<file path="config.mk">
export PLATFORM = asap7
export DESIGN_NAME = flit_depacketizer_flat
export DESIGN_NICKNAME = d
export VERILOG_FILES = /design/src/rtl/flit_depacketizer_if.sv /design/src/rtl/flit_depacketizer.sv /design/src/flat_wrapper.sv
export SDC_FILE = /design/constraint.sdc
export NUM_CORES = 1
export LEC_CHECK = 0
export BUFFER_PORTS_ARGS = -buffer_cell BUFx2_ASAP7_75t_R
export CAP_MARGIN = 10
export CORE_MARGIN = 0.5
export CORE_UTILIZATION = 35
export CORNER = TC
export CTS_CLUSTER_SIZE = 14
export DETAILED_ROUTE_END_ITERATION = 12
export GPL_TIMING_DRIVEN = 1
export SKIP_LAST_GASP = 1
export SYNTH_ARGS = -nofsm -noshare
export SYNTH_HDL_FRONTEND = slang
export SYNTH_SLANG_ARGS = --single-unit
export TNS_END_PERCENT = 50
</file>
<file path="constraint.sdc">
# times in ps, capacitances in fF
create_clock -name clk -period 505 [get_ports clk]
set_input_delay 75.75 -clock clk [delete_from_list [all_inputs] [get_ports clk]]
set_output_delay 75.75 -clock clk [all_outputs]
set_load 5 [all_outputs]
</file>
<file path="src/rtl/flit_depacketizer_if.sv">
// flit_depacketizer_if -- flit ingress and word egress handshakes of flit_depacketizer.
//   flit_in/flit_valid/flit_ready : flit stream {type, cnt, lane[LANES-1]..lane[0]}
//   data_out/data_valid/data_ready: payload word stream
//   packet_end                    : marks the last word of a packet, qualified by data_valid
// Modports: slave = depacketizer side, master = producer/consumer side.
interface flit_depacketizer_if #(
  parameter int unsigned DATA_W = 16,
  parameter int unsigned LANES  = 2
);
  localparam int unsigned CNT_W  = $clog2(LANES + 1);
  localparam int unsigned FLIT_W = 2 + CNT_W + LANES * DATA_W;

  logic [FLIT_W-1:0] flit_in;
  logic              flit_valid;
  logic              flit_ready;
  logic [DATA_W-1:0] data_out;
  logic              data_valid;
  logic              data_ready;
  logic              packet_end;

  modport slave (
    input  flit_in, flit_valid, data_ready,
    output flit_ready, data_out, data_valid, packet_end
  );

  modport master (
    output flit_in, flit_valid, data_ready,
    input  flit_ready, data_out, data_valid, packet_end
  );
endinterface

</file>
<file path="src/rtl/flit_depacketizer.sv">
// flit_depacketizer -- buffers head/body/tail flits in a small FIFO, strips the head,
// serialises payload lanes (lane 0 first) into DATA_W words and flags the last word.
// Malformed flit sequences raise err_proto instead of being sliced blindly.
// Ports:
//   clk, reset_n (async, active low)
//   bus       : flit_depacketizer_if.slave (flit input / word output handshakes)
//   err_proto : one-cycle pulse on a protocol error
//   err_len   : one-cycle pulse when a packet's word count differs from its head length
// Build option: define DEPKT_LEN_CHECK_EN to enable the length check; otherwise err_len is 0.
module flit_depacketizer #(
  parameter int unsigned DATA_W     = 16,
  parameter int unsigned LANES      = 2,
  parameter int unsigned FIFO_DEPTH = 4
) (
  input  logic                 clk,
  input  logic                 reset_n,
  flit_depacketizer_if.slave   bus,
  output logic                 err_proto,
  output logic                 err_len
);
  localparam int unsigned CNT_W  = $clog2(LANES + 1);
  localparam int unsigned FLIT_W = 2 + CNT_W + LANES * DATA_W;
  localparam int unsigned AW     = $clog2(FIFO_DEPTH);

  typedef enum logic [1:0] {S_HEAD, S_BODY, S_EMIT} state_t;
  typedef enum logic [1:0] {FT_BODY = 2'b00, FT_HEAD = 2'b01, FT_TAIL = 2'b10, FT_RSVD = 2'b11} ftype_t;

  // Flit FIFO; pointers carry an extra wrap bit to tell full from empty.
  logic [FLIT_W-1:0] mem_q [FIFO_DEPTH];
  logic [AW:0]       wr_ptr_q, rd_ptr_q;
  logic              full, empty, push, pop;

  assign empty = (wr_ptr_q == rd_ptr_q);
  assign full  = (wr_ptr_q[AW] != rd_ptr_q[AW]) && (wr_ptr_q[AW-1:0] == rd_ptr_q[AW-1:0]);
  assign bus.flit_ready = reset_n & ~full;
  assign push  = bus.flit_valid & bus.flit_ready;

  always_ff @(posedge clk) begin
    if (push) mem_q[wr_ptr_q[AW-1:0]] <= bus.flit_in;
  end

  logic [FLIT_W-1:0]             cur_flit;
  ftype_t                        cur_type;
  logic [CNT_W-1:0]              cur_cnt;
  logic [LANES-1:0][DATA_W-1:0]  cur_lanes;

  assign cur_flit  = mem_q[rd_ptr_q[AW-1:0]];
  assign cur_type  = ftype_t'(cur_flit[FLIT_W-1 -: 2]);
  assign cur_cnt   = cur_flit[FLIT_W-3 -: CNT_W];
  assign cur_lanes = cur_flit[LANES*DATA_W-1:0];

  state_t                       state_q, state_d;
  logic [LANES-1:0][DATA_W-1:0] hold_q, hold_d;
  logic [CNT_W-1:0]             lane_idx_q, lane_idx_d;
  logic [CNT_W-1:0]             last_lane_q, last_lane_d;
  logic                         tail_q, tail_d;
  logic                         err_proto_q, err_proto_d;
`ifdef DEPKT_LEN_CHECK_EN
  logic [DATA_W-1:0]            len_q, len_d;
  logic [DATA_W-1:0]            wcnt_q, wcnt_d;
  logic                         err_len_q, err_len_d;
`endif

  always_comb begin
    state_d     = state_q;
    hold_d      = hold_q;
    lane_idx_d  = lane_idx_q;
    last_lane_d = last_lane_q;
    tail_d      = tail_q;
    err_proto_d = 1'b0;
    pop         = 1'b0;
`ifdef DEPKT_LEN_CHECK_EN
    len_d       = len_q;
    wcnt_d      = wcnt_q;
    err_len_d   = 1'b0;
`endif
    case (state_q)
      S_HEAD: begin
        if (!empty) begin
          pop = 1'b1;
          if (cur_type == FT_HEAD) begin
            state_d = S_BODY;
`ifdef DEPKT_LEN_CHECK_EN
            len_d  = cur_lanes[0];
            wcnt_d = '0;
`endif
          end else begin
            err_proto_d = 1'b1;
          end
        end
      end
      S_BODY: begin
        if (!empty) begin
          pop = 1'b1;
          case (cur_type)
            FT_BODY: begin
              hold_d      = cur_lanes;
              lane_idx_d  = '0;
              last_lane_d = CNT_W'(LANES - 1);
              tail_d      = 1'b0;
              state_d     = S_EMIT;
            end
            FT_TAIL: begin
              if (cur_cnt != '0 && cur_cnt <= CNT_W'(LANES)) begin
                hold_d      = cur_lanes;
                lane_idx_d  = '0;
                last_lane_d = cur_cnt - CNT_W'(1);
                tail_d      = 1'b1;
                state_d     = S_EMIT;
              end else begin
                err_proto_d = 1'b1;
                state_d     = S_HEAD;
              end
            end
            FT_HEAD: begin
              // Unterminated packet is abandoned; this head opens the next one.
              err_proto_d = 1'b1;
`ifdef DEPKT_LEN_CHECK_EN
              len_d  = cur_lanes[0];
              wcnt_d = '0;
`endif
            end
            default: err_proto_d = 1'b1;
          endcase
        end
      end
      S_EMIT: begin
        if (bus.data_ready) begin
          lane_idx_d = lane_idx_q + CNT_W'(1);
`ifdef DEPKT_LEN_CHECK_EN
          wcnt_d = wcnt_q + DATA_W'(1);
`endif
          if (lane_idx_q == last_lane_q) begin
            state_d = tail_q ? S_HEAD : S_BODY;
`ifdef DEPKT_LEN_CHECK_EN
            if (tail_q && (wcnt_q + DATA_W'(1)) != len_q) err_len_d = 1'b1;
`endif
          end
        end
      end
      default: state_d = S_HEAD;
    endcase
  end

  always_ff @(posedge clk or negedge reset_n) begin
    if (!reset_n) begin
      wr_ptr_q    <= '0;
      rd_ptr_q    <= '0;
      state_q     <= S_HEAD;
      hold_q      <= '0;
      lane_idx_q  <= '0;
      last_lane_q <= '0;
      tail_q      <= 1'b0;
      err_proto_q <= 1'b0;
`ifdef DEPKT_LEN_CHECK_EN
      len_q       <= '0;
      wcnt_q      <= '0;
      err_len_q   <= 1'b0;
`endif
    end else begin
      if (push) wr_ptr_q <= wr_ptr_q + (AW+1)'(1);
      if (pop)  rd_ptr_q <= rd_ptr_q + (AW+1)'(1);
      state_q     <= state_d;
      hold_q      <= hold_d;
      lane_idx_q  <= lane_idx_d;
      last_lane_q <= last_lane_d;
      tail_q      <= tail_d;
      err_proto_q <= err_proto_d;
`ifdef DEPKT_LEN_CHECK_EN
      len_q       <= len_d;
      wcnt_q      <= wcnt_d;
      err_len_q   <= err_len_d;
`endif
    end
  end

  always_comb begin
    bus.data_out = '0;
    for (int unsigned i = 0; i < LANES; i++) begin
      if (lane_idx_q == CNT_W'(i)) bus.data_out = hold_q[i];
    end
  end

  assign bus.data_valid = (state_q == S_EMIT);
  assign bus.packet_end = (state_q == S_EMIT) && tail_q && (lane_idx_q == last_lane_q);
  assign err_proto      = err_proto_q;
`ifdef DEPKT_LEN_CHECK_EN
  assign err_len        = err_len_q;
`else
  assign err_len        = 1'b0;
`endif
endmodule

</file>
<file path="src/flat_wrapper.sv">
// flat-port wrapper written by rule: the top's interface ports become plain ports
module flit_depacketizer_flat 
#(
  parameter int unsigned DATA_W     = 16,
  parameter int unsigned LANES      = 2,
  parameter int unsigned FIFO_DEPTH = 4
)
  (clk, reset_n, err_proto, err_len, bus_flit_in, bus_flit_valid, bus_data_ready, bus_flit_ready, bus_data_out, bus_data_valid, bus_packet_end);
  flit_depacketizer_if #(.DATA_W(DATA_W), .LANES(LANES)) bus_i ();
  input  logic clk;
  input  logic reset_n;
  output logic err_proto;
  output logic err_len;
  input wire logic [$bits(bus_i.flit_in)-1:0] bus_flit_in;
  input wire logic [$bits(bus_i.flit_valid)-1:0] bus_flit_valid;
  input wire logic [$bits(bus_i.data_ready)-1:0] bus_data_ready;
  output wire logic [$bits(bus_i.flit_ready)-1:0] bus_flit_ready;
  output wire logic [$bits(bus_i.data_out)-1:0] bus_data_out;
  output wire logic [$bits(bus_i.data_valid)-1:0] bus_data_valid;
  output wire logic [$bits(bus_i.packet_end)-1:0] bus_packet_end;
  assign bus_i.flit_in = bus_flit_in;
  assign bus_i.flit_valid = bus_flit_valid;
  assign bus_i.data_ready = bus_data_ready;
  assign bus_flit_ready = bus_i.flit_ready;
  assign bus_data_out = bus_i.data_out;
  assign bus_data_valid = bus_i.data_valid;
  assign bus_packet_end = bus_i.packet_end;
  flit_depacketizer #(.DATA_W(DATA_W), .LANES(LANES), .FIFO_DEPTH(FIFO_DEPTH)) u_core (.clk(clk), .reset_n(reset_n), .bus(bus_i), .err_proto(err_proto), .err_len(err_len));
endmodule
</file>
<file path="asap7_excerpts/config.mk">
# Excerpt of asap7/config.mk
# A value set with ?= is a default, which the design's own settings replace.
export DONT_USE_CELLS          = *x1p*_ASAP7* *xp*_ASAP7*
export DONT_USE_CELLS          += SDF* ICG*
export IO_PLACER_H             ?= M4
export IO_PLACER_V             ?= M5
export PLACE_DENSITY ?= 0.60
export MIN_ROUTING_LAYER       ?= M2
export MIN_CLK_ROUTING_LAYER   ?= M4
export MAX_ROUTING_LAYER       ?= M7
</file>
<file path="asap7_excerpts/tech.lef">
# Excerpt of asap7/lef/asap7_tech_1x_201209.lef
LAYER M1
  TYPE ROUTING ;
  DIRECTION VERTICAL ;
  PITCH 0.036 ;
  WIDTH 0.018 ;
END M1
LAYER M2
  TYPE ROUTING ;
  DIRECTION HORIZONTAL ;
  WIDTH 0.018 ;
  PITCH 0.045 0.036 ;
END M2
LAYER M3
  TYPE ROUTING ;
  DIRECTION VERTICAL ;
  PITCH 0.036 ;
  WIDTH 0.018 ;
END M3
LAYER M4
  TYPE ROUTING ;
  DIRECTION HORIZONTAL ;
  PITCH 0.048 ;
  WIDTH 0.024 ;
END M4
LAYER M5
  TYPE ROUTING ;
  DIRECTION VERTICAL ;
  PITCH 0.048 ;
  WIDTH 0.024 ;
END M5
LAYER M6
  TYPE ROUTING ;
  DIRECTION HORIZONTAL ;
  PITCH 0.064 ;
  WIDTH 0.032 ;
END M6
LAYER M7
  TYPE ROUTING ;
  DIRECTION VERTICAL ;
  PITCH 0.064 ;
  WIDTH 0.032 ;
  TYPE ROUTING ;
  DIRECTION VERTICAL ;
END M7
# Excerpt of asap7/lef/asap7sc7p5t_28_R_1x_220121a.lef
SITE asap7sc7p5t
  CLASS CORE ;
  SIZE 0.054 BY 0.270 ;
END asap7sc7p5t
</file>
<file path="asap7_excerpts/setRC.tcl">
# Excerpt of asap7/setRC.tcl
# Resistance in kohm and capacitance in fF, per um of wire. Final timing uses extracted values instead.
set_layer_rc -layer M2 -resistance 4.62311E-02 -capacitance 1.84542E-01
set_layer_rc -layer M3 -resistance 3.63251E-02 -capacitance 1.53955E-01
set_layer_rc -layer M4 -resistance 2.03083E-02 -capacitance 1.89434E-01
set_layer_rc -layer M5 -resistance 1.93005E-02 -capacitance 1.71593E-01
set_layer_rc -layer M6 -resistance 1.18619E-02 -capacitance 1.76146E-01
set_layer_rc -layer M7 -resistance 1.25311E-02 -capacitance 1.47030E-01
set_wire_rc -signal -resistance 3.23151E-02 -capacitance 1.73323E-01
set_wire_rc -clock -resistance 5.13971E-02 -capacitance 1.44549E-01
</file>
<file path="asap7_excerpts/cells.lib">
/* Parts of the Liberty data used for synthesis and timing (excerpt, values as in the source). It
   holds, for a selection of cell families, the type with the most instances after synthesis of the
   first run. Some cells of the worst setup path after layout of the first run are included. Some of
   that path's arcs have their delay table, in full. All files have the units and conditions of the
   first. Everything else is left out. */
/* asap7/lib/NLDM/asap7sc7p5t_AO_RVT_TT_nldm_211120.lib.gz */
library (asap7sc7p5t_AO_RVT_TT_nldm_211120) {
  delay_model : table_lookup;
  capacitive_load_unit (1,ff);
  leakage_power_unit : "1pW";
  time_unit : "1ps";
  voltage_unit : "1V";
  input_threshold_pct_fall : 50;
  input_threshold_pct_rise : 50;
  nom_temperature : 25;
  nom_voltage : 0.7;
  output_threshold_pct_fall : 50;
  output_threshold_pct_rise : 50;
  slew_lower_threshold_pct_fall : 10;
  slew_lower_threshold_pct_rise : 10;
  slew_upper_threshold_pct_fall : 90;
  slew_upper_threshold_pct_rise : 90;
  operating_conditions (PVT_0P7V_25C) {
    process : 1;
    temperature : 25;
    voltage : 0.7;
  }
  cell (AO21x1_ASAP7_75t_R) {
    area : 0.08748;
    leakage_power () {
      value : 121.333;
    }
    pin (Y) {
      direction : output;
      function : "(A1 * A2) + (B)";
    }
    pin (A1) {
      direction : input;
      capacitance : 0.556025;
    }
    pin (A2) {
      direction : input;
      capacitance : 0.57002;
    }
    pin (B) {
      direction : input;
      capacitance : 0.570737;
    }
  }
}
/* asap7/lib/NLDM/asap7sc7p5t_INVBUF_RVT_TT_nldm_220122.lib.gz */
library (asap7sc7p5t_INVBUF_RVT_TT_nldm_211120) {
  cell (INVx1_ASAP7_75t_R) {
    area : 0.04374;
    leakage_power () {
      value : 51.1588;
    }
    pin (Y) {
      direction : output;
      function : "!A";
    }
    pin (A) {
      direction : input;
      capacitance : 0.619928;
    }
  }
}
/* asap7/lib/NLDM/asap7sc7p5t_OA_RVT_TT_nldm_211120.lib.gz */
library (asap7sc7p5t_OA_RVT_TT_nldm_211120) {
  lu_table_template (delay_template_7x7_x1) {
    variable_1 : input_net_transition;
    variable_2 : total_output_net_capacitance;
  }
  cell (OA21x2_ASAP7_75t_R) {
    area : 0.10206;
    pin (Y) {
      direction : output;
      function : "(A1 * B) + (A2 * B)";
      timing () {
        related_pin : "A1";
        timing_sense : positive_unate;
        timing_type : combinational;
        cell_rise (delay_template_7x7_x1) {
          index_1 ("5, 10, 20, 40, 80, 160, 320");
          index_2 ("1.44, 2.88, 5.76, 11.52, 23.04, 46.08, 92.16");
          values ( \
            "21.0349, 24.7127, 31.0961, 42.888, 65.8592, 111.526, 202.702", \
            "22.5516, 26.2269, 32.6024, 44.4034, 67.3865, 113.053, 204.213", \
            "25.8528, 29.4723, 35.859, 47.6353, 70.6087, 116.278, 207.46", \
            "31.4207, 35.1185, 41.488, 53.3278, 76.3307, 122.024, 213.208", \
            "39.0918, 42.889, 49.3248, 61.2205, 84.3366, 130.022, 221.215", \
            "49.5126, 53.5061, 60.0619, 71.9549, 95.0135, 140.977, 232.102", \
            "62.9081, 67.4055, 74.4146, 86.3333, 109.276, 155.125, 246.276" \
          );
        }
      }
    }
    pin (A1) {
      direction : input;
      capacitance : 0.554684;
    }
    pin (A2) {
      direction : input;
      capacitance : 0.584891;
    }
    pin (B) {
      direction : input;
      capacitance : 0.572654;
    }
  }
}
/* asap7/lib/NLDM/asap7sc7p5t_SEQ_RVT_TT_nldm_220123.lib */
library (asap7sc7p5t_SEQ_RVT_TT_nldm_220123) {
  cell (DFFHQNx1_ASAP7_75t_R) {
    area : 0.2916;
    leakage_power () {
      value : 229.737;
    }
    pin (QN) {
      direction : output;
      function : "IQN";
    }
    pin (CLK) {
      direction : input;
      capacitance : 0.474736;
    }
    pin (D) {
      direction : input;
      capacitance : 0.558822;
    }
    ff (IQN,IQNN) {
      clocked_on : "CLK";
      next_state : "!D";
    }
  }
}
/* asap7/lib/NLDM/asap7sc7p5t_SIMPLE_RVT_TT_nldm_211120.lib.gz */
library (asap7sc7p5t_SIMPLE_RVT_TT_nldm_211120) {
  lu_table_template (delay_template_7x7_x1) {
    variable_1 : input_net_transition;
    variable_2 : total_output_net_capacitance;
  }
  cell (NAND2x2_ASAP7_75t_R) {
    area : 0.1458;
    pin (Y) {
      direction : output;
      function : "(!A) + (!B)";
      timing () {
        related_pin : "A";
        timing_sense : negative_unate;
        timing_type : combinational;
        cell_rise (delay_template_7x7_x1) {
          index_1 ("5, 10, 20, 40, 80, 160, 320");
          index_2 ("1.44, 2.88, 5.76, 11.52, 23.04, 46.08, 92.16");
          values ( \
            "10.308, 13.3441, 19.0595, 30.568, 53.4593, 99.1586, 190.513", \
            "12.0015, 14.9962, 20.89, 32.3737, 55.2773, 100.898, 192.259", \
            "15.6461, 18.69, 24.5359, 36.0475, 58.9927, 104.532, 195.885", \
            "21.1904, 25.2834, 32.0861, 43.7188, 66.3631, 112.205, 203.298", \
            "28.903, 34.6813, 43.8463, 58.3173, 81.7271, 126.992, 217.873", \
            "40.2223, 47.9293, 60.3941, 80.5302, 110.895, 157.637, 248.58", \
            "56.9282, 67.1518, 84.3181, 111.403, 153.341, 214.891, 310.729" \
          );
        }
      }
    }
    pin (A) {
      direction : input;
      capacitance : 1.92205;
    }
    pin (B) {
      direction : input;
      capacitance : 2.03952;
    }
  }
  cell (NOR2x1_ASAP7_75t_R) {
    area : 0.08748;
    leakage_power () {
      value : 82.0628;
    }
    pin (Y) {
      direction : output;
      function : "(!A * !B)";
    }
    pin (A) {
      direction : input;
      capacitance : 1.00136;
    }
    pin (B) {
      direction : input;
      capacitance : 1.01718;
    }
  }
  cell (OR4x1_ASAP7_75t_R) {
    area : 0.10206;
    pin (Y) {
      direction : output;
      function : "(A) + (B) + (C) + (D)";
      timing () {
        related_pin : "B";
        timing_sense : positive_unate;
        timing_type : combinational;
        cell_fall (delay_template_7x7_x1) {
          index_1 ("5, 10, 20, 40, 80, 160, 320");
          index_2 ("0.72, 1.44, 2.88, 5.76, 11.52, 23.04, 46.08");
          values ( \
            "34.338, 38.4063, 45.0185, 56.0514, 75.7499, 113.464, 188.187", \
            "35.3552, 39.434, 46.0291, 57.0658, 76.7878, 114.492, 189.221", \
            "37.5363, 41.6042, 48.1986, 59.2439, 78.9521, 116.69, 191.4", \
            "42.1769, 46.2311, 52.866, 63.899, 83.5631, 121.275, 196.013", \
            "49.3899, 53.6617, 60.4896, 71.8317, 91.7006, 129.451, 204.191", \
            "60.6361, 65.0833, 72.185, 83.6649, 103.801, 142.077, 216.887", \
            "78.3083, 83.2131, 90.7215, 102.581, 122.955, 161.18, 236.412" \
          );
        }
      }
    }
    pin (A) {
      direction : input;
      capacitance : 0.596175;
    }
    pin (B) {
      direction : input;
      capacitance : 0.551855;
    }
    pin (C) {
      direction : input;
      capacitance : 0.547777;
    }
    pin (D) {
      direction : input;
      capacitance : 0.567232;
    }
  }
}
</file>
Word level (Yosys, flattened, before mapping):

Memory sizes are Yosys's and may differ from the RTL's.
Cells that the tools add are included.

* memories: 1
* bits of input ports: 40
* word-level logic and storage cells: 82
* register bits after elaboration: 46
* bits in writable memories: 144
* output and inout bits: 21

Memory list
* u_core.mem_q: depth 4, bits a word 36, rd ports 1, clocked after Yosys merged registers in 0, write ports 1, RTL line flit_depacketizer.sv:29 `logic [FLIT_W-1:0] mem_q [FIFO_DEPTH];`

* order comparisons: 1
* add/subtract/negate cells: 4
* equality and inequality tests: 17
* bitwise operators: 4
* muxes and demuxes: 32
* reduce and logical (&&, ||, !) cells: 14

Operator list (count)
* case mux 32 bit (2 select lines): 1
* 2-to-1 mux 16 bit: 2
* 2-to-1 mux 32 bit: 1
* 2-to-1 mux 2 bit: 10
* case mux 2 bit (2 select lines): 4
* 2-to-1 mux 1 bit: 10
* adder 3 x 1 -> 3 bit (second input constant): 2
* == test 2 x 1 -> 1 bit (second input constant): 3
* zero test 2 bit: 3
* != test 2 x 1 -> 1 bit (second input constant): 3
* != test 2 bit (second input constant): 3
* != test 3 x 2 -> 1 bit (second input constant): 2
* case mux 1 bit (2 select lines): 3
* case mux 2 bit (3 select lines): 1
* AND reduction 6 bit: 1
* nonzero test 2 bit: 3
* AND reduction 5 bit: 1
* == test 2 bit: 2
* == test 2 bit (second input constant): 2
* logical AND 1 bit: 4
* AND reduction 4 bit: 1
* == test 3 bit: 1
* adder 2 x 1 -> 2 bit (second input constant): 1
* bitwise AND 1 bit: 2
* 5 further kinds: 6

Depth between registers and ports, before layout:

Gate-level depths: netlist of the first run.

* depth after elaboration: 7
* gate-level depth with buffers: 10
* mapped depth without buffers: 6

Least setup slack after synthesis of the first run:

OpenSTA, ideal clock, no wires.

* path type: register to register
* start: register u_core.rd_ptr_q[1]
* end: register u_core.hold_q[14] (netlist bit)
* buffers on the path: 3
* library setup time: 18.8 ps
* data required time: 486.2 ps
* setup slack: 194.2 ps
* clock period less this slack: 310.8 ps
* arrival time: 292.0 ps
* cell stages (with the launch flop): 9
* path through: DFFASRHQNx1 BUFx6f BUFx12f OA211x2 OR4x1 AO221x2 NAND2x2 BUFx3 OA21x2

* word-level cells in the longest chain between the ends: 5
* elaborated cells between the ends (all ways): 13
* those cells by class: 1 x order compare; 3 x eq/ne; 2 x mux; 1 x bitwise; 5 x reduce/logical; 1 x memory

Ends and longest elaborated chain
* start, declared: RTL line flit_depacketizer.sv:30 `logic [AW:0] wr_ptr_q, rd_ptr_q;`
* start signal, assigned: RTL line flit_depacketizer.sv:162 `if (pop) rd_ptr_q <= rd_ptr_q + (AW+1)'(1);`
* memory (4 x 36 bit)
* less-or-equal comparator 2 bit or nonzero test 2 bit (tied branches): RTL line flit_depacketizer.sv:104 `if (cur_cnt != '0 && cur_cnt <= CNT_W'(LANES)) begin`
* logical AND 1 bit: RTL line flit_depacketizer.sv:104
* != test 2 x 1 -> 1 bit (no source line)
* AND reduction 4 bit (no source line)
* end signal, assigned: RTL line flit_depacketizer.sv:164 `hold_q <= hold_d;`
* end, declared: RTL line flit_depacketizer.sv:53 `logic [LANES-1:0][DATA_W-1:0] hold_q, hold_d;`

Parallel ways exist; a longest one is shown, timed or not. The select of a mux whose other input is x is not followed.
A chain may end at the register's enable or synchronous reset.

Worst setup path after layout of the first run:

* start: register u_core.rd_ptr_q[1]
* end: register u_core.hold_q[16] (netlist bit)

The elaborated chain is that of the path after synthesis.

The excerpt's cells in the synthesized netlist of the first run:

Instances and area
* AO21x1: count 239, area 20.908 µm²
* DFFHQNx1: count 144, area 41.990 µm²
* NOR2x1: count 143, area 12.510 µm²
* INVx1: count 114, area 4.986 µm²
* OA21x2: count 35, area 3.572 µm²
* NAND2x2: count 1, area 0.146 µm²
* OR4x1: count 1, area 0.102 µm²
* other types (28): count 324, area 47.852 µm²
* total: count 1001, area 132.066 µm²

Slew, load and delay along the final worst setup path of the first run:

With extracted wires. A load is pins plus wire; the timer also models wire resistance, so a delay can differ from the table's value at that load.

* path type: register to register
* launch clock arrival: 86.7 ps

Arcs
* DFFASRHQNx1: timing arc CLK to QN, edges rise to rise, wire delay to the input 0.0 ps, input transition 18.7 ps, fanout 18, load capacitance 16.16 fF, arc delay 124.6 ps, output arrival 211.3 ps
* NAND2x1: timing arc B to Y, edges rise to fall, wire delay to the input 3.7 ps, input transition 159.1 ps, fanout 1, load capacitance 0.44 fF, arc delay 16.4 ps, output arrival 231.3 ps
* OA211x2: timing arc B to Y, edges fall to fall, wire delay to the input 0.0 ps, input transition 26.6 ps, fanout 3, load capacitance 2.48 fF, arc delay 45.5 ps, output arrival 276.8 ps
* OR4x1: timing arc B to Y, edges fall to fall, wire delay to the input 0.1 ps, input transition 20.4 ps, fanout 1, load capacitance 0.62 fF, arc delay 37.1 ps, output arrival 314.0 ps
* AO221x2: timing arc A2 to Y, edges fall to fall, wire delay to the input 0.1 ps, input transition 13.0 ps, fanout 23, load capacitance 17.96 fF, arc delay 68.4 ps, output arrival 382.4 ps
* NAND2x2: timing arc A to Y, edges fall to rise, wire delay to the input 4.9 ps, input transition 76.7 ps, fanout 34, load capacitance 24.16 fF, arc delay 80.6 ps, output arrival 467.9 ps
* OA21x2: timing arc A1 to Y, edges rise to rise, wire delay to the input 5.8 ps, input transition 126.5 ps, fanout 1, load capacitance 0.67 fF, arc delay 43.0 ps, output arrival 516.7 ps

* arrival time: 516.8 ps
* data required time: 570.5 ps
* setup slack: 53.7 ps

==> impl_metrics.yaml, run 1 <==
final_layout:
  instances_no_fill: 1220
  area_growth_pct: 6.63
  layout_commonest_cell: "AO21x1"
  antenna_cells: 0
  post-route-cell-area_um2: 141
  layout-drive-gt1-share: 0.235
  final_cell_mix: "AO21x1 (239), DFFHQNx1 (144), NOR2x1 (143)"
  nets: 1105
cts:
  cts_hold_buf: 0
  tritoncts: "built"
  cts_root_buffer: "BUFx4"
  htreeDepth: 4
  cts_buffers: 17
  cts_setup_buffers: 0
  clk_pin_slew_ps: 22
  cts_buffer_depth: 2
  cts_resized: 0
  insertion_delay_ps: 89
  cts_num_sinks: 190
timing:
  worst_pin_slew_ps: 305
  period_share: 0.894
  max_freq_mhz: 2220
  skew_ps: 7.11
  setup_viol: 0
  hold_viol_final: 0
  slew_headroom: 0.0457
  finalSetupTns_ps: 0
  finalMaxSlewViolations: 0
  hold_slack_ps: 11.1
  rsz0062_at_grt: "no"
  fin_crit_ps: 451
placed_design:
  gp_congestion: 0.545
  place_hpwl_um: 1570
  dpl.cell_count: 1188
  post_dp_cell_area_um2: 135
  port_buffers: 59
logic_synthesis:
  synth.top_cell.area_share: 0.318
  yosysUniqueCellTypes: 35
  yosysSeqAreaShare: 0.450
  synthFlopType: "DFFHQNx1"
  yosysTopAreaCell: "DFFHQNx1"
  syn_area_per_cell_um2: 0.132
  ys_ff_latch: 190
  synthSimpleGateAreaFrac: 0.177
  synth_fa_ha_area_frac: 0
  synth-async-reset-ratio: 0.242
  synthXorXnorAreaFrac: 0.0135
  syn_inst: 1001
  synth-compound-area-share: 0.251
  syn-cell-area_um2: 132
  synth_comb_area_leader: "compound AO/OA/AOI/OAI gates"
  synthTopCellsByArea: "DFFHQNx1 (32%), AO21x1 (16%), DFFASRHQNx1 (13%), NOR2x1 (9.5%), OA211x2 (4.9%)"
  ys_warn_count: 1
detailed_routing:
  ant_nets: 0
  wirelength_um: 2410
  wl_per_cell_um: 1.98
  drt-initial-drc-count: 312
  vias: 8086
  drcViolationCount: 0
  drtPass1Iterations: 4
  via_per_inst: 6.63
die:
  die_area_um2: 417
  start_util: 0.356
  core_um2: 371
  io_pins: 61
  die_w_um: 20.4
  die_h_um: 20.4
  rows: 71
pwr:
  cellLeakagePower_nw: 104
  peakVddDrop_mv: 5.60
  power_density_nw_per_um2: 18500
job:
  drv_cap: 0
grt:
  grt_pass1_wl_um: 3790
  grt_max_degree: 115
  grt_pass1_vias: 7268
  overflow: 0
  track_usage: 0.0726
setup_path:
  path_cells: "NAND2x1 > OA211x2 > OR4x1 > AO221x2 > NAND2x2 > OA21x2"
  critPathMaxFanout: 34
  rr_worst_depth: 6
  start_kind: "flop"
  crit_cells: 6
  worstPathRequired_ps: 570
  cp_slowest_stage_delay_ps: 125
  worstSetupEndpointType: "flop"
  path_buf_inv: 0
  cp_top_family: "compound AO/OA/AOI/OAI gates"
  path_class: "reg -> reg"
  critPathArrivalTime_ps: 517
  crit_slowest_cell: "DFFASRHQNx1"
outcome:
  outcome: "finished, final reports clean"
min_path:
  holdPathStages: 2
  hold_class: "in -> reg"
per-stage QoR:
| stage | util | setup slack (ps) | total power, mW |
|---|---|---|---|
| floorplan | - | 194 | 2.19 |
| global placement | 0.364 | 67.5 | 2.26 |
| detailed placement | 0.364 | 64.8 | 2.27 |
| CTS | 0.380 | 60.3 | 2.61 |
| global route | 0.380 | 40.1 | 2.70 |
| finish | 0.380 | 53.7 | 2.60 |
power by group:
group	total [mW]	switching [mW]	leakage, nW	internal, mW
registers	1.02	0.165	41.4	0.851
clock network	0.351	0.187	7.26	0.164
logic	1.23	0.606	55.8	0.629
total	2.60	0.958	104	1.64
sequential cells by signal, summed over array words and instances, names as in the netlist:
register and count:
u_core.mem_q 144, u_core.tail_q 1, u_core.wr_ptr_q 3, u_core.state_q 2, u_core.lane_idx_q 2, u_core.last_lane_q 2
u_core.hold_q 32, u_core.err_proto 1, u_core.rd_ptr_q 3
cells by family (layout without fill, tap and decap cells):
family                 Yosys count  count (layout)
AO/OA/AOI/OAI                  345             345
XOR/XNOR                        11              11
buffers and inverters          190             222
flip-flops                     190             190
other                            2              47
AND/OR/NAND/NOR                263             263
Yosys cell counts, types with 4 or more instances:
| master | n |
|---|---|
| BUFx12f | 14 |
| BUFx3 | 13 |
| OA21x2 | 35 |
| BUFx6f | 13 |
| AND3x1 | 10 |
| AND2x2 | 35 |
| OA211x2 | 55 |
| NOR2x1 | 143 |
| DFFHQNx1 | 144 |
| OR2x2 | 4 |
| DFFASRHQNx1 | 46 |
| AO21x1 | 239 |
| XNOR2x2 | 7 |
| BUFx2 | 35 |
| INVx1 | 114 |
| NAND2x1 | 63 |
cell type report:
type	count	area, µm²
Tap cell	142	4.14
Fill cell	1831	230
Clock inverter	13	2.32
Timing Repair Buffer	75	5.99
Inverter	115	5.04
Sequential cell	190	59.4
Clock buffer	19	3.60
Multi-Input combinational cell	619	58.2
Tie cell	47	2.06
layer usage:
layer | wire length (µm) | GRT usage | vias to the layer above
M1 | - | - | 3334
M2 | 1100 | 0.186 | 4425
M3 | 1100 | 0.134 | 280
M4 | 178 | 0.0231 | 47
M5 | 30 | 0.0140 | 0
M6 | 0 | 0 | 0
M7 | 0 | 0 | -
worst paths after layout:
path                                  startpoint               endpoint  slack, ps
setup / recovery              u_core.rd_ptr_q[1]      u_core.hold_q[16]         54
hold / removal                    bus_flit_in[9]     u_core.mem_q[2][9]         11
setup reg to reg              u_core.rd_ptr_q[1]      u_core.hold_q[16]         54
hold reg to reg            u_core.last_lane_q[1]  u_core.last_lane_q[1]         59
max in group asynchronous                reset_n      u_core.hold_q[14]        427
min in group asynchronous                reset_n     u_core.wr_ptr_q[1]         21
Note: power is estimated with default switching activity, not from simulation.
==> inputs of run 2 (changes only) <==
--- a/config.mk
+++ b/config.mk
@@ -7,3 +7,2 @@
 export LEC_CHECK = 0
-export BUFFER_PORTS_ARGS = -buffer_cell BUFx2_ASAP7_75t_R
 export CAP_MARGIN = 10
@@ -14,3 +13,5 @@
 export DETAILED_ROUTE_END_ITERATION = 12
+export DONT_BUFFER_PORTS = 1
 export GPL_TIMING_DRIVEN = 1
+export MAX_ROUTING_LAYER = M5
 export SKIP_LAST_GASP = 1
--- a/constraint.sdc
+++ b/constraint.sdc
@@ -4,2 +4,2 @@
 set_output_delay 75.75 -clock clk [all_outputs]
-set_load 5 [all_outputs]
+set_load 2 [all_outputs]
==> impl_metrics.yaml, run 2 (synthesis results as in run 1) <==
timing:
  hold_viol_final: 0
  fin_crit_ps: 439
  setup_viol: 0
  slew_headroom: 0.113
  rsz0062_at_grt: "no"
  period_share: 0.869
  skew_ps: 6.52
  finalSetupTns_ps: 0
  max_freq_mhz: 2280
  setup_ws_ps: 66.0
  finalMaxSlewViolations: 0
  worst_pin_slew_ps: 284
setup_path:
  regToRegSetupSlack_ps: 66
  r2r_start: "u_core.rd_ptr_q[0]"
  worstPathRequired_ps: 584
  critPathMaxFanout: 34
  reg2reg_to: "u_core.hold_q[23]"
  worstSetupEndpointType: "flop"
  path_class: "reg -> reg"
  start_kind: "flop"
  rr_worst_depth: 6
  critPathArrivalTime_ps: 518
cts:
  tritoncts: "built"
  cts_root_buffer: "BUFx4"
  htreeDepth: 4
  cts_setup_buffers: 0
  cts_num_sinks: 190
  clk_pin_slew_ps: 19
  cts_buffer_depth: 2
  cts_buffers: 17
  insertion_delay_ps: 87
min_path:
  hold_class: "in -> reg"
  hp-start: "bus_flit_in[7]"
  hold_path_end: "u_core.mem_q[0][7]"
  holdPathStages: 2
final_layout:
  area_growth_pct: 5.61
  multi_input_comb_area_um2: 58.2
  antenna_cells: 0
  seq_area_um2: 59.4
  layout_commonest_cell: "AO21x1"
  final_cell_mix: "AO21x1 (239), DFFHQNx1 (144), NOR2x1 (143)"
  largest_reg_flops: 144
  layout-drive-gt1-share: 0.219
  fin_util: 0.376
  nets: 1084
  post-route-cell-area_um2: 139
  fill_cells: 1820
die:
  die_area_um2: 417
  start_util: 0.356
  rows: 71
  io_pins: 61
  die_h_um: 20.4
  die_w_um: 20.4
  core_um2: 371
pwr:
  cellLeakagePower_nw: 104
  power_density_nw_per_um2: 18300
  peakVddDrop_mv: 3.82
outcome:
  outcome: "finished, final reports clean"
placed_design:
  post_dp_cell_area_um2: 131
  place_hpwl_um: 1610
  port_buffers: 0
  place_ws_ps: 73.6
  gp_congestion: 0.592
grt:
  grt_pass1_wl_um: 3910
  track_usage: 0.0980
  grt_max_degree: 80
  grt_pass1_vias: 7289
  overflow: 0
job:
  drv_cap: 0
detailed_routing:
  drcViolationCount: 0
  drtPass1Iterations: 4
  ant_nets: 0
  drt-initial-drc-count: 195
  wirelength_um: 2510
  wl_per_cell_um: 2.10
  via_per_inst: 6.70
  vias: 8030
[run 2: report_power, final]
| group | internal, mW | total, mW | switching [mW] | leakage (nW) |
|---|---|---|---|---|
| Clock | 0.196 | 0.375 | 0.179 | 8.07 |
| Combinational | 0.598 | 1.16 | 0.564 | 54.6 |
| Sequential | 0.851 | 1.01 | 0.159 | 41.4 |
[run 2: stage by stage]
stage / hold WS (ps) / std cells / power [mW]
floorplan: 54.6 / 1046 / 2.14
global placement: 56.4 / 1129 / 2.18
detailed placement: 56.0 / 1129 / 2.18
CTS: 0.444 / 1198 / 2.56
global route: 1.81 / 1199 / 2.65
finish: 8.02 / 1199 / 2.55
[run 2: layout make-up]
type                            count  area share
Sequential cell                   190       0.426
Multi-Input combinational cell    619       0.418
Inverter                          115      0.0362
Timing Repair Buffer               54      0.0328
Clock buffer                       20      0.0313
Tap cell                          142      0.0297
Tie cell                           47      0.0147
Clock inverter                     12      0.0116
[run 2: how the worst max path moves through the flow]
| stage | cells after the start | endpoint | startpoint | slack (ps) |
|---|---|---|---|---|
| finish | 6 | u_core.hold_q[23] | u_core.rd_ptr_q[0] | 66 |
| global route | 6 | u_core.hold_q[23] | u_core.rd_ptr_q[0] | 49 |
| floorplan | 8 | u_core.hold_q[14] | u_core.rd_ptr_q[1] | 194 |
| global placement | 6 | u_core.hold_q[23] | u_core.rd_ptr_q[0] | 81 |
| CTS | 6 | u_core.hold_q[23] | u_core.rd_ptr_q[0] | 68 |
| detailed placement | 6 | u_core.hold_q[23] | u_core.rd_ptr_q[0] | 74 |
[run 2: routing by layer]
| metal | routed length, µm | track usage |
|---|---|---|
| M3 | 1140 | 0.139 |
| M6 | 0 | - |
| M7 | 0 | - |
| M5 | 46 | 0.0159 |
| M4 | 183 | 0.0212 |
| M2 | 1150 | 0.194 |
[run 2: critical path, cell delays in order, from the launching register on]
cell         delay, ps
DFFASRHQNx1         86
INVx1               57
OA211x2             68
NOR2x2              18
AND4x2              79
NAND2x2             67
OA21x2              44
[run 2: what timing repair did]
| item | CTS | global route |
|---|---|---|
| gates resized for setup | 0 | 0 |
| setup endpoints to repair | 0 | 0 |
| endpoints found under the hold margin | 161 | 2 |
| hold buffers | 37 | 1 |
